--- src/rtl/manchester_bit_decoder.sv ---
// Manchester bit decoder.
// Pairs half-bit samples taken on recovered-clock edges into bits, hunts for
// the sync word, then assembles MSB-first bytes into a one-entry valid/ready
// output buffer. Reports code violations inside a frame, dropped bytes, and
// ends a frame when the half-bit ticks stop for IDLE_TIMEOUT cycles.
module manchester_bit_decoder #(
  parameter logic [7:0] SYNC_WORD     = 8'hD5,
  parameter int         IDLE_TIMEOUT  = 64,
  parameter int         TIMEOUT_WIDTH = 7
) (
  input  logic       clock,
  input  logic       reset,
  input  logic       digital_in,
  input  logic       manchester_clock,
  output logic [7:0] data_out,
  output logic       data_valid,
  input  logic       data_ready,
  output logic       frame_active,
  output logic       code_error,
  output logic       overrun
);

  typedef enum logic [0:0] {
    HUNT    = 1'b0,
    RECEIVE = 1'b1
  } state_t;

  // The timeout fires on the cycle the counter steps from IDLE_TIMEOUT-1 to
  // IDLE_TIMEOUT; the counter then parks at IDLE_TIMEOUT so it fires once.
  localparam logic [TIMEOUT_WIDTH-1:0] IDLE_LAST = TIMEOUT_WIDTH'(IDLE_TIMEOUT - 1);
  localparam logic [TIMEOUT_WIDTH-1:0] IDLE_MAX  = TIMEOUT_WIDTH'(IDLE_TIMEOUT);
  localparam logic [TIMEOUT_WIDTH-1:0] IDLE_ONE  = {{(TIMEOUT_WIDTH-1){1'b0}}, 1'b1};

  // State registers
  state_t                   state_r;
  logic                     mclk_d_r;
  logic                     half_sel_r;
  logic                     first_half_r;
  logic [7:0]               sync_r;
  logic [7:0]               byte_r;
  logic [2:0]               bit_cnt_r;
  logic [TIMEOUT_WIDTH-1:0] idle_cnt_r;
  logic [7:0]               data_out_r;
  logic                     data_valid_r;
  logic                     frame_active_r;
  logic                     code_error_r;
  logic                     overrun_r;

  // Next-state values
  state_t                   state_nxt_s;
  logic                     half_sel_nxt_s;
  logic                     first_half_nxt_s;
  logic [7:0]               sync_nxt_s;
  logic [7:0]               byte_nxt_s;
  logic [2:0]               bit_cnt_nxt_s;
  logic [TIMEOUT_WIDTH-1:0] idle_cnt_nxt_s;
  logic [7:0]               data_out_nxt_s;
  logic                     data_valid_nxt_s;
  logic                     code_error_nxt_s;
  logic                     overrun_nxt_s;

  // Decode helpers
  logic       tick_s;
  logic       pair_s;
  logic       violation_s;
  logic       bit_ok_s;
  logic       timeout_s;
  logic       byte_done_s;
  logic       load_s;
  logic [7:0] shifted_sync_s;
  logic [7:0] shifted_byte_s;

  // A pair (0,1) decodes to 1 and (1,0) to 0, so a valid bit equals the
  // second half sample; equal halves are a violation.
  assign tick_s         = manchester_clock ^ mclk_d_r;
  assign pair_s         = tick_s & half_sel_r;
  assign violation_s    = pair_s & (first_half_r == digital_in);
  assign bit_ok_s       = pair_s & (first_half_r != digital_in);
  assign timeout_s      = ~tick_s & (idle_cnt_r == IDLE_LAST);
  assign shifted_sync_s = {sync_r[6:0], digital_in};
  assign shifted_byte_s = {byte_r[6:0], digital_in};

  // Frame FSM next state: half pairing, sync hunt and byte assembly
  always_comb begin
    state_nxt_s      = state_r;
    half_sel_nxt_s   = half_sel_r;
    first_half_nxt_s = first_half_r;
    sync_nxt_s       = sync_r;
    byte_nxt_s       = byte_r;
    bit_cnt_nxt_s    = bit_cnt_r;
    byte_done_s      = 1'b0;
    code_error_nxt_s = 1'b0;
    case (state_r)
      HUNT: begin
        if (tick_s && !half_sel_r) begin
          first_half_nxt_s = digital_in;
          half_sel_nxt_s   = 1'b1;
        end else if (violation_s) begin
          // Realign: the second sample becomes the first half of the next pair.
          first_half_nxt_s = digital_in;
          half_sel_nxt_s   = 1'b1;
        end else if (bit_ok_s) begin
          half_sel_nxt_s = 1'b0;
          sync_nxt_s     = shifted_sync_s;
          if (shifted_sync_s == SYNC_WORD) begin
            state_nxt_s   = RECEIVE;
            bit_cnt_nxt_s = 3'd0;
            byte_nxt_s    = 8'h00;
          end else begin
            state_nxt_s = HUNT;
          end
        end else if (timeout_s) begin
          half_sel_nxt_s = 1'b0;
          sync_nxt_s     = 8'h00;
        end else begin
          state_nxt_s = HUNT;
        end
      end
      RECEIVE: begin
        if (tick_s && !half_sel_r) begin
          first_half_nxt_s = digital_in;
          half_sel_nxt_s   = 1'b1;
        end else if (violation_s) begin
          code_error_nxt_s = 1'b1;
          state_nxt_s      = HUNT;
          half_sel_nxt_s   = 1'b0;
          sync_nxt_s       = 8'h00;
          bit_cnt_nxt_s    = 3'd0;
          byte_nxt_s       = 8'h00;
        end else if (bit_ok_s) begin
          half_sel_nxt_s = 1'b0;
          byte_nxt_s     = shifted_byte_s;
          if (bit_cnt_r == 3'd7) begin
            byte_done_s   = 1'b1;
            bit_cnt_nxt_s = 3'd0;
          end else begin
            bit_cnt_nxt_s = bit_cnt_r + 3'd1;
          end
        end else if (timeout_s) begin
          state_nxt_s    = HUNT;
          half_sel_nxt_s = 1'b0;
          sync_nxt_s     = 8'h00;
          bit_cnt_nxt_s  = 3'd0;
          byte_nxt_s     = 8'h00;
        end else begin
          state_nxt_s = RECEIVE;
        end
      end
      default: begin
        state_nxt_s    = HUNT;
        half_sel_nxt_s = 1'b0;
        sync_nxt_s     = 8'h00;
        bit_cnt_nxt_s  = 3'd0;
        byte_nxt_s     = 8'h00;
      end
    endcase
  end

  // Idle counter: cleared by every tick, otherwise counts up and saturates
  always_comb begin
    idle_cnt_nxt_s = idle_cnt_r;
    if (tick_s) begin
      idle_cnt_nxt_s = {TIMEOUT_WIDTH{1'b0}};
    end else if (idle_cnt_r != IDLE_MAX) begin
      idle_cnt_nxt_s = idle_cnt_r + IDLE_ONE;
    end else begin
      idle_cnt_nxt_s = idle_cnt_r;
    end
  end

  // Output buffer: load when empty or being drained this cycle, else drop
  always_comb begin
    data_out_nxt_s   = data_out_r;
    data_valid_nxt_s = data_valid_r;
    load_s           = byte_done_s & (~data_valid_r | data_ready);
    overrun_nxt_s    = byte_done_s & ~load_s;
    if (load_s) begin
      data_out_nxt_s   = shifted_byte_s;
      data_valid_nxt_s = 1'b1;
    end else if (data_valid_r && data_ready) begin
      data_valid_nxt_s = 1'b0;
    end else begin
      data_valid_nxt_s = data_valid_r;
    end
  end

  // Register all state with synchronous reset
  always_ff @(posedge clock) begin
    if (reset) begin
      state_r        <= HUNT;
      mclk_d_r       <= 1'b0;
      half_sel_r     <= 1'b0;
      first_half_r   <= 1'b0;
      sync_r         <= 8'h00;
      byte_r         <= 8'h00;
      bit_cnt_r      <= 3'd0;
      idle_cnt_r     <= {TIMEOUT_WIDTH{1'b0}};
      data_out_r     <= 8'h00;
      data_valid_r   <= 1'b0;
      frame_active_r <= 1'b0;
      code_error_r   <= 1'b0;
      overrun_r      <= 1'b0;
    end else begin
      state_r        <= state_nxt_s;
      mclk_d_r       <= manchester_clock;
      half_sel_r     <= half_sel_nxt_s;
      first_half_r   <= first_half_nxt_s;
      sync_r         <= sync_nxt_s;
      byte_r         <= byte_nxt_s;
      bit_cnt_r      <= bit_cnt_nxt_s;
      idle_cnt_r     <= idle_cnt_nxt_s;
      data_out_r     <= data_out_nxt_s;
      data_valid_r   <= data_valid_nxt_s;
      frame_active_r <= (state_nxt_s == RECEIVE);
      code_error_r   <= code_error_nxt_s;
      overrun_r      <= overrun_nxt_s;
    end
  end

  assign data_out     = data_out_r;
  assign data_valid   = data_valid_r;
  assign frame_active = frame_active_r;
  assign code_error   = code_error_r;
  assign overrun      = overrun_r;

endmodule

--- config.mk ---
export PLATFORM = ihp-sg13g2
export DESIGN_NAME = manchester_bit_decoder
export DESIGN_NICKNAME = d
export VERILOG_FILES = /design/src/rtl/manchester_bit_decoder.sv
export SDC_FILE = /design/constraint.sdc
export NUM_CORES = 1
export LEC_CHECK = 0
export ABC_AREA = 1
export BUFFER_PORTS_ARGS = -buffer_cell sg13g2_buf_2
export CAP_MARGIN = 30
export CORE_ASPECT_RATIO = 1.2
export CORE_MARGIN = 24
export CORE_UTILIZATION = 54
export CTS_BUF_LIST = sg13g2_buf_8
export DETAILED_ROUTE_END_ITERATION = 6
export PLACE_DENSITY_LB_ADDON = 0.05
export SLEW_MARGIN = 20
export SYNTH_ARGS = -nofsm -noshare
export SYNTH_HDL_FRONTEND = slang
export SYNTH_SLANG_ARGS = --single-unit
--- constraint.sdc ---
create_clock -name clock -period 1.1 [get_ports clock]
set_input_delay 0.11 -clock clock [delete_from_list [all_inputs] [get_ports clock]]
set_output_delay 0.11 -clock clock [all_outputs]
set_load 0.005 [all_outputs]
==> results of run 1 <==
cells in the mapped netlist (4+ instances only):
cell,count,area [um^2]
sg13g2_dfrbpq_1,39,1910
sg13g2_inv_1,24,131
sg13g2_nor2_1,15,109
sg13g2_a22oi_1,5,54.2
sg13g2_nor3_1,8,72.6
sg13g2_nand3_1,16,145
sg13g2_nand2_1,43,312
sg13g2_a21oi_1,15,136
sg13g2_nor2b_1,13,118
sg13g2_buf_1,4,29.0
sg13g2_o21ai_1,13,118
state kept, by name, indices dropped and copies added (netlist names):
signal,count
idle_cnt_r,7
overrun,1
mclk_d_r,1
frame_active,1
data_out,8
data_valid,1
first_half_r,1
byte_r,7
sync_r,7
code_error,1
half_sel_r,1
bit_cnt_r,3
timing repair:
| item | 4_1_cts | 5_1_grt |
|---|---|---|
| setup endpoints to repair | 17 | 27 |
| setup buffers | 5 | 3 |
| resized for setup | 10 | 18 |
| pin swaps | 2 | 10 |
| hold buffers | 0 | 0 |
metal layers:
layer   routed length, um  GRT usage, %  share of wire, %
Metal5                  0             0                 0
Metal3               2220          7.33                41
Metal2               3050          13.4                56
Metal4                166        0.0589               3.1
area by class of cell:
class | instances | share of cell area [%]
repair buffers | 60 | 12.9
tie cells | 39 | 6.36
clock buffers | 9 | 4.77
flip-flops and latches | 39 | 43.0
clock inverters | 1 | 0.122
inverters | 24 | 2.94
multi-input cells | 145 | 29.9
worst min path at each step:
stage               cells past startpoint      endpoint       from
global route                            2    data_valid      reset
global placement                        2   data_out[7]  byte_r[6]
detailed placement                      2   data_out[7]  byte_r[6]
floorplan                               1    code_error      reset
finish                                  2  frame_active      reset
CTS                                     2  frame_active      reset
worst max-delay path, delay by kind of cell, from the launching register on:
family / cells / cell delay (ns)
and+or+nand+nor: 5 / 0.36
buffers and inverters: 2 / 0.22
DFF: 1 / 0.17
AOI/OAI and AO/OA: 2 / 0.13
xor gates and xnor gates: 1 / 0.11
metrics by stage:
stage | cell area, um^2 | hold slack (ns) | setup slack, ns | TNS (ns) | util, %
2_1_floorplan | 3660 | 0.168 | -0.0308 | -0.0616 | -
3_3_place_gp | 4070 | 0.300 | -0.0600 | -0.466 | 68.0
3_5_place_dp | 4070 | 0.298 | -0.0779 | -0.599 | 68.0
4_1_cts | 4370 | 0.132 | -0.0305 | -0.157 | 72.9
5_1_grt | 4450 | 0.140 | -0.147 | -2.24 | 74.3
6_report | 4450 | 0.131 | -0.0383 | -0.278 | 74.3
kinds of logic after synthesis:
| family | count (synthesis) | share of synthesized area, % |
|---|---|---|
| AO/OA/AOI/OAI | 33 | 9.12 |
| XOR/XNOR | 2 | 0.859 |
| buffers and inverters | 30 | 5.69 |
| flip-flops | 39 | 56.5 |
| other | 1 | 0.215 |
| AND/OR/NAND/NOR | 110 | 27.6 |
power breakdown:
group | switching (W) | internal (W)
registers | 0.00000783 | 0.00194
clock network | 0.000354 | 0.000602
logic | 0.0000729 | 0.0000415
==> out/qor.json, run 1 <==
{
  "result_of_the_run": "finished with violations",
  "violations": "negative setup slack",
  "synth_sequential_area_ratio_pct": 56.5,
  "gr-total-overflow": 0,
  "first_pass_iters": 4,
  "hold_path_class": "primary input to flop",
  "ir_drop_mv": 3.81,
  "max_stage_delay_ns": 0.17,
  "cp.required_ns": 1.14,
  "core.rowCount": 22,
  "rsz0062_at_grt": "yes",
  "syn_to_layout_area_delta_pct": 31.6,
  "n_tap_cell": 0,
  "ys.warnings.count": 1,
  "gp_routability_congestion": 0.490,
  "setup_ws_ns": -0.0383,
  "multi_input_gate_area_in_the_final_layout_mm2": 0.00133,
  "num_vias": 1601,
  "hpwlAfterDp_um": 4180,
  "fmaxAchievable_mhz": 879,
  "yosys.cell_types.count": 25,
  "fill_cells": 295,
  "ordered_cell_list_for_the_critical_path": "xnor2_1, buf_2, nor2b_2, nand2_2, nor2_2, nand2_2, nor2b_2, buf_2, o21ai_1, a21oi_1",
  "postSynthRegisterBits": 39,
  "final-max-slew-violation-count": 0,
  "grt_max_degree": 9,
  "powerDensity_mw_per_mm2": 679,
  "critPathArrivalTime_ns": 1.18,
  "finalWorstPathRequiredPeriod_ns": 1.14,
  "worst_slew_pin_slew_ns": 0.157,
  "worst_clock_skew_ns": 0.00343,
  "detail_route.drc_violations": 0,
  "via_per_inst": 5.05,
  "setup.worst_path.end": "data_out[0]",
  "fanout_violations": 0,
  "design.core.area_mm2": 0.00599,
  "die-width_um": 120,
  "layout_common_cells": "39 x sg13g2_dfrbpq_1, 39 x sg13g2_tiehi, 33 x sg13g2_nand2_1",
  "number_of_maximum_capacitance_violations": 0,
  "grtUsageTotal_pct": 5.02,
  "crit_path_start_kind": "flop",
  "path_class": "flop to flop",
  "design.die.area_mm2": 0.0162,
  "register_to_register_path_depth": 10,
  "die-height_um": 135,
  "setup-violations-final": 17,
  "seq_area_mm2": 0.00191,
  "global_route_wire_length_before_repair_um": 8830,
  "post_route_cells_drive_above_1_share_pct": 20.5,
  "port_buffers": 16,
  "tritoncts": "built",
  "number_of_clock_sinks_seen_by_cts": 39,
  "top_level_ports": 17,
  "initial_utilization_pct": 56.5,
  "path_clk_slew_ns": 0.03,
  "antenna_found_initial": 0,
  "stdcell_count": 317,
  "cts.path.max_buffers": 2,
  "route.antenna.remaining_nets": 0,
  "number_of_cts_inserted_buffers": 9,
  "dr.first_iter.drc_count": 96,
  "wirelength_um": 5430,
  "timing.reg2reg.setup_slack_ns": -0.04,
  "h-tree-depth": 3,
  "crit_path_max_fanout": 5,
  "design_power_total_w": 0.00302,
  "synthCells": 215,
  "clk_latency_ns": 0.17,
  "static_leakage_power_nw": 119,
  "worst_slew_margin_rel_pct": 93.8,
  "placed_cells_incl_taps": 301,
  "cts-root-buf": "sg13g2_buf_8",
  "area_of_the_mapped_netlist_mm2": 0.00338,
  "num_antenna_cells": 0,
  "reg2reg_to": "data_out[0]",
  "via_count_of_the_first_global_routing_pass": 1575,
  "hold_violations": 0,
  "setup.worst_path.start": "mclk_d_r",
  "numnets_final": 323,
  "route.detailed.wl_per_inst_um": 17.1,
  "worst_path_max_delay_cell": "sg13g2_dfrbpq_1",
  "period_share_pct": 103,
  "crit-reg2reg-launch": "mclk_d_r",
  "ys.flop_type": "sg13g2_dfrbpq_1",
  "worst_setup_path_end_kind": "flop",
  "syn_area_per_cell_um2": 15.7
}
(Power assumes the default switching activity.)
==> inputs of run 2 (changes only) <==
- SKIP_LAST_GASP: not set -> 1
==> out/qor.json, run 2 (synthesis gave the netlist of run 1 again) <==
{
  "cts-root-buf": "sg13g2_buf_8",
  "tritoncts": "built",
  "finalWorstPathRequiredPeriod": {"value": 1.14, "unit": "ns", "change": "+0.000568 ns"},
  "design.core.area": {"value": 0.00599, "unit": "mm^2", "change": "unchanged"},
  "ir_drop": {"value": 3.81, "unit": "mV", "change": "about the same"},
  "final-max-slew-violation-count": {"value": 0, "change": "unchanged"},
  "worst_clock_skew": {"value": 0.00360, "unit": "ns", "change": "+0.000163 ns"},
  "wirelength": {"value": 5440, "unit": "um", "change": "+0.18%"},
  "powerDensity": {"value": 680, "unit": "mW/mm^2", "change": "about the same"},
  "gr-total-overflow": {"value": 0, "change": "unchanged"},
  "crit_path_max_fanout": {"value": 5, "change": "unchanged"},
  "global_route_wire_length_before_repair": {"value": 8790, "unit": "um", "change": "-0.49%"},
  "gp_routability_congestion": {"value": 0.490, "change": "unchanged"},
  "antenna_found_initial": {"value": 0, "change": "unchanged"},
  "grt_max_degree": {"value": 9, "change": "unchanged"},
  "period_share": {"value": 104, "unit": "%", "change": "about the same"},
  "worst_slew_pin_slew": {"value": 0.157, "unit": "ns", "change": "-0.00000358 ns"},
  "hold_violations": {"value": 0, "change": "unchanged"},
  "layout_common_cells": "39 x sg13g2_dfrbpq_1, 39 x sg13g2_tiehi, 33 x sg13g2_nand2_1",
  "port_buffers": {"value": 16, "change": "unchanged"},
  "design.die.area": {"value": 0.0162, "unit": "mm^2", "change": "unchanged"},
  "die-width": {"value": 120, "unit": "um", "change": "unchanged"},
  "post_route_cells_drive_above_1_share": {"value": 20.5, "unit": "%", "change": "unchanged"},
  "detailroute.wirelength.metal3": {"value": 2220, "unit": "um", "change": "about the same"},
  "clk_latency": {"value": 0.17, "unit": "ns", "change": "about the same"},
  "critPathArrivalTime": {"value": 1.18, "unit": "ns", "change": "about the same"},
  "num_vias": {"value": 1607, "change": "+0.37%"},
  "wl_on_metal2": {"value": 3070, "unit": "um", "change": "+0.59%"},
  "number_of_clock_sinks_seen_by_cts": {"value": 39, "change": "unchanged"},
  "n_tap_cell": {"value": 0, "change": "unchanged"},
  "detail_route.drc_violations": {"value": 0, "change": "unchanged"},
  "numnets_final": {"value": 323, "change": "unchanged"},
  "cts.path.max_buffers": {"value": 2, "change": "unchanged"},
  "route.detailed.wl_per_inst": {"value": 17.2, "unit": "um", "change": "+0.18%"},
  "violations": "negative setup slack",
  "dr.first_iter.drc_count": {"value": 109, "change": "+14%"},
  "worst_setup_path_end_kind": "flop",
  "path_class": "flop to flop",
  "hold_path_class": "primary input to flop",
  "grtUsageTotal": {"value": 5.00, "unit": "%", "change": "-0.019 points"},
  "via_per_inst": {"value": 5.07, "change": "+0.37%"},
  "crit_path_start_kind": "flop",
  "first_pass_iters": {"value": 4, "change": "unchanged"},
  "cp.required": {"value": 1.14, "unit": "ns", "change": "about the same"},
  "worst_slew_margin_rel": {"value": 93.8, "unit": "%", "change": "about the same"},
  "setup-violations-final": {"value": 16, "change": "-1"},
  "result_of_the_run": "finished with violations",
  "syn_to_layout_area_delta": {"value": 31.6, "unit": "%", "change": "unchanged"},
  "top_level_ports": {"value": 17, "change": "unchanged"},
  "num_antenna_cells": {"value": 0, "change": "unchanged"},
  "path_clk_slew": {"value": 0.03, "unit": "ns", "change": "about the same"},
  "static_leakage_power": {"value": 118, "unit": "nW", "change": "-0.66%"},
  "number_of_maximum_capacitance_violations": {"value": 0, "change": "unchanged"},
  "via_count_of_the_first_global_routing_pass": {"value": 1567, "change": "-0.51%"},
  "die-height": {"value": 135, "unit": "um", "change": "unchanged"},
  "number_of_cts_inserted_buffers": {"value": 9, "change": "unchanged"},
  "fanout_violations": {"value": 0, "change": "unchanged"},
  "tns": {"value": -0.275, "unit": "ns", "change": "+0.00225 ns"},
  "preCtsSetupSlack": {"value": -0.0779, "unit": "ns", "change": "unchanged"},
  "setup_ws": {"value": -0.0389, "unit": "ns", "change": "-0.000568 ns"},
  "initial_utilization": {"value": 56.5, "unit": "%", "change": "unchanged"},
  "detailroute.wirelength.metal4": {"value": 158, "unit": "um", "change": "-4.8%"},
  "fmaxAchievable": {"value": 878, "unit": "MHz", "change": "about the same"},
  "hpwlAfterDp": {"value": 4180, "unit": "um", "change": "unchanged"},
  "route.antenna.remaining_nets": {"value": 0, "change": "unchanged"},
  "h-tree-depth": {"value": 3, "change": "unchanged"},
  "core.rowCount": {"value": 22, "change": "unchanged"},
  "largest_reg_flops": {"value": 8, "change": "unchanged"},
  "rsz0062_at_grt": "yes"
}
[run 2: cell counts in the layout (fill, tap and decap cells not counted)]
No cell type changed its count.
[run 2: critical path, stage by stage, from the launching register on]
cell and delay (ns):
sg13g2_dfrbpq_1 0.17, sg13g2_xnor2_1 0.11, sg13g2_buf_2 0.10, sg13g2_nor2b_2 0.06
sg13g2_nand2_2 0.06, sg13g2_nor2_2 0.07, sg13g2_nand2_2 0.06, sg13g2_nor2b_2 0.11
sg13g2_buf_2 0.12, sg13g2_o21ai_1 0.05, sg13g2_a21oi_1 0.08
[run 2: worst paths after layout]
path,from,endpoint,slack (ns),depth (start not counted)
max reg2reg,mclk_d_r,data_out[0],-0.04,10
max,mclk_d_r,data_out[0],-0.04,10
min reg2reg,byte_r[6],data_out[7],0.31,2
min,reset,frame_active,0.13,2
[run 2: stage by stage]
stage | utilization [%] | instances | cell area [um^2] | total power [W] | hold slack [ns]
after global placement | 68.0 | 301 | 4070 | 0.00207 | 0.300
after global routing | 74.3 | 317 | 4450 | 0.00312 | 0.140
after floorplan | - | 253 | 3660 | 0.00203 | 0.168
after CTS | 72.8 | 316 | 4360 | 0.00304 | 0.126
final | 74.3 | 317 | 4450 | 0.00302 | 0.129
after detailed placement | 68.0 | 301 | 4070 | 0.00207 | 0.298
[run 2: area by class of cell]
| type | instances | area (um^2) |
|---|---|---|
| flip-flops and latches | 39 | 1910 |
| fillers | 298 | 1540 |
| multi-input cells | 145 | 1330 |
| repair buffers | 60 | 573 |
| tie cells | 39 | 283 |
| clock buffers | 9 | 212 |
| inverters | 24 | 131 |
| clock inverters | 1 | 5.44 |
[run 2: per-layer routing]
layer | vias to the layer above | share of wire (%) | track usage, %
Metal5 | - | 0 | 0
Metal4 | 0 | 2.9 | 0.0589
Metal3 | 34 | 41 | 7.31
Metal2 | 676 | 56 | 13.3
Metal1 | 897 | - | -
[run 2: repair_timing]
action / in CTS / in global routing
gates resized for setup: 9 / 19
endpoints found under the setup margin: 17 / 27
hold endpoints to repair: 0 / 0
pin swaps: 2 / 9
hold buffers: 0 / 0
setup buffers: 5 / 3
[run 2: power breakdown]
group          switching, W  total, W  internal (W)
logic             0.0000728  0.000114     0.0000415
clock network      0.000355  0.000957      0.000602
registers        0.00000783   0.00195       0.00194
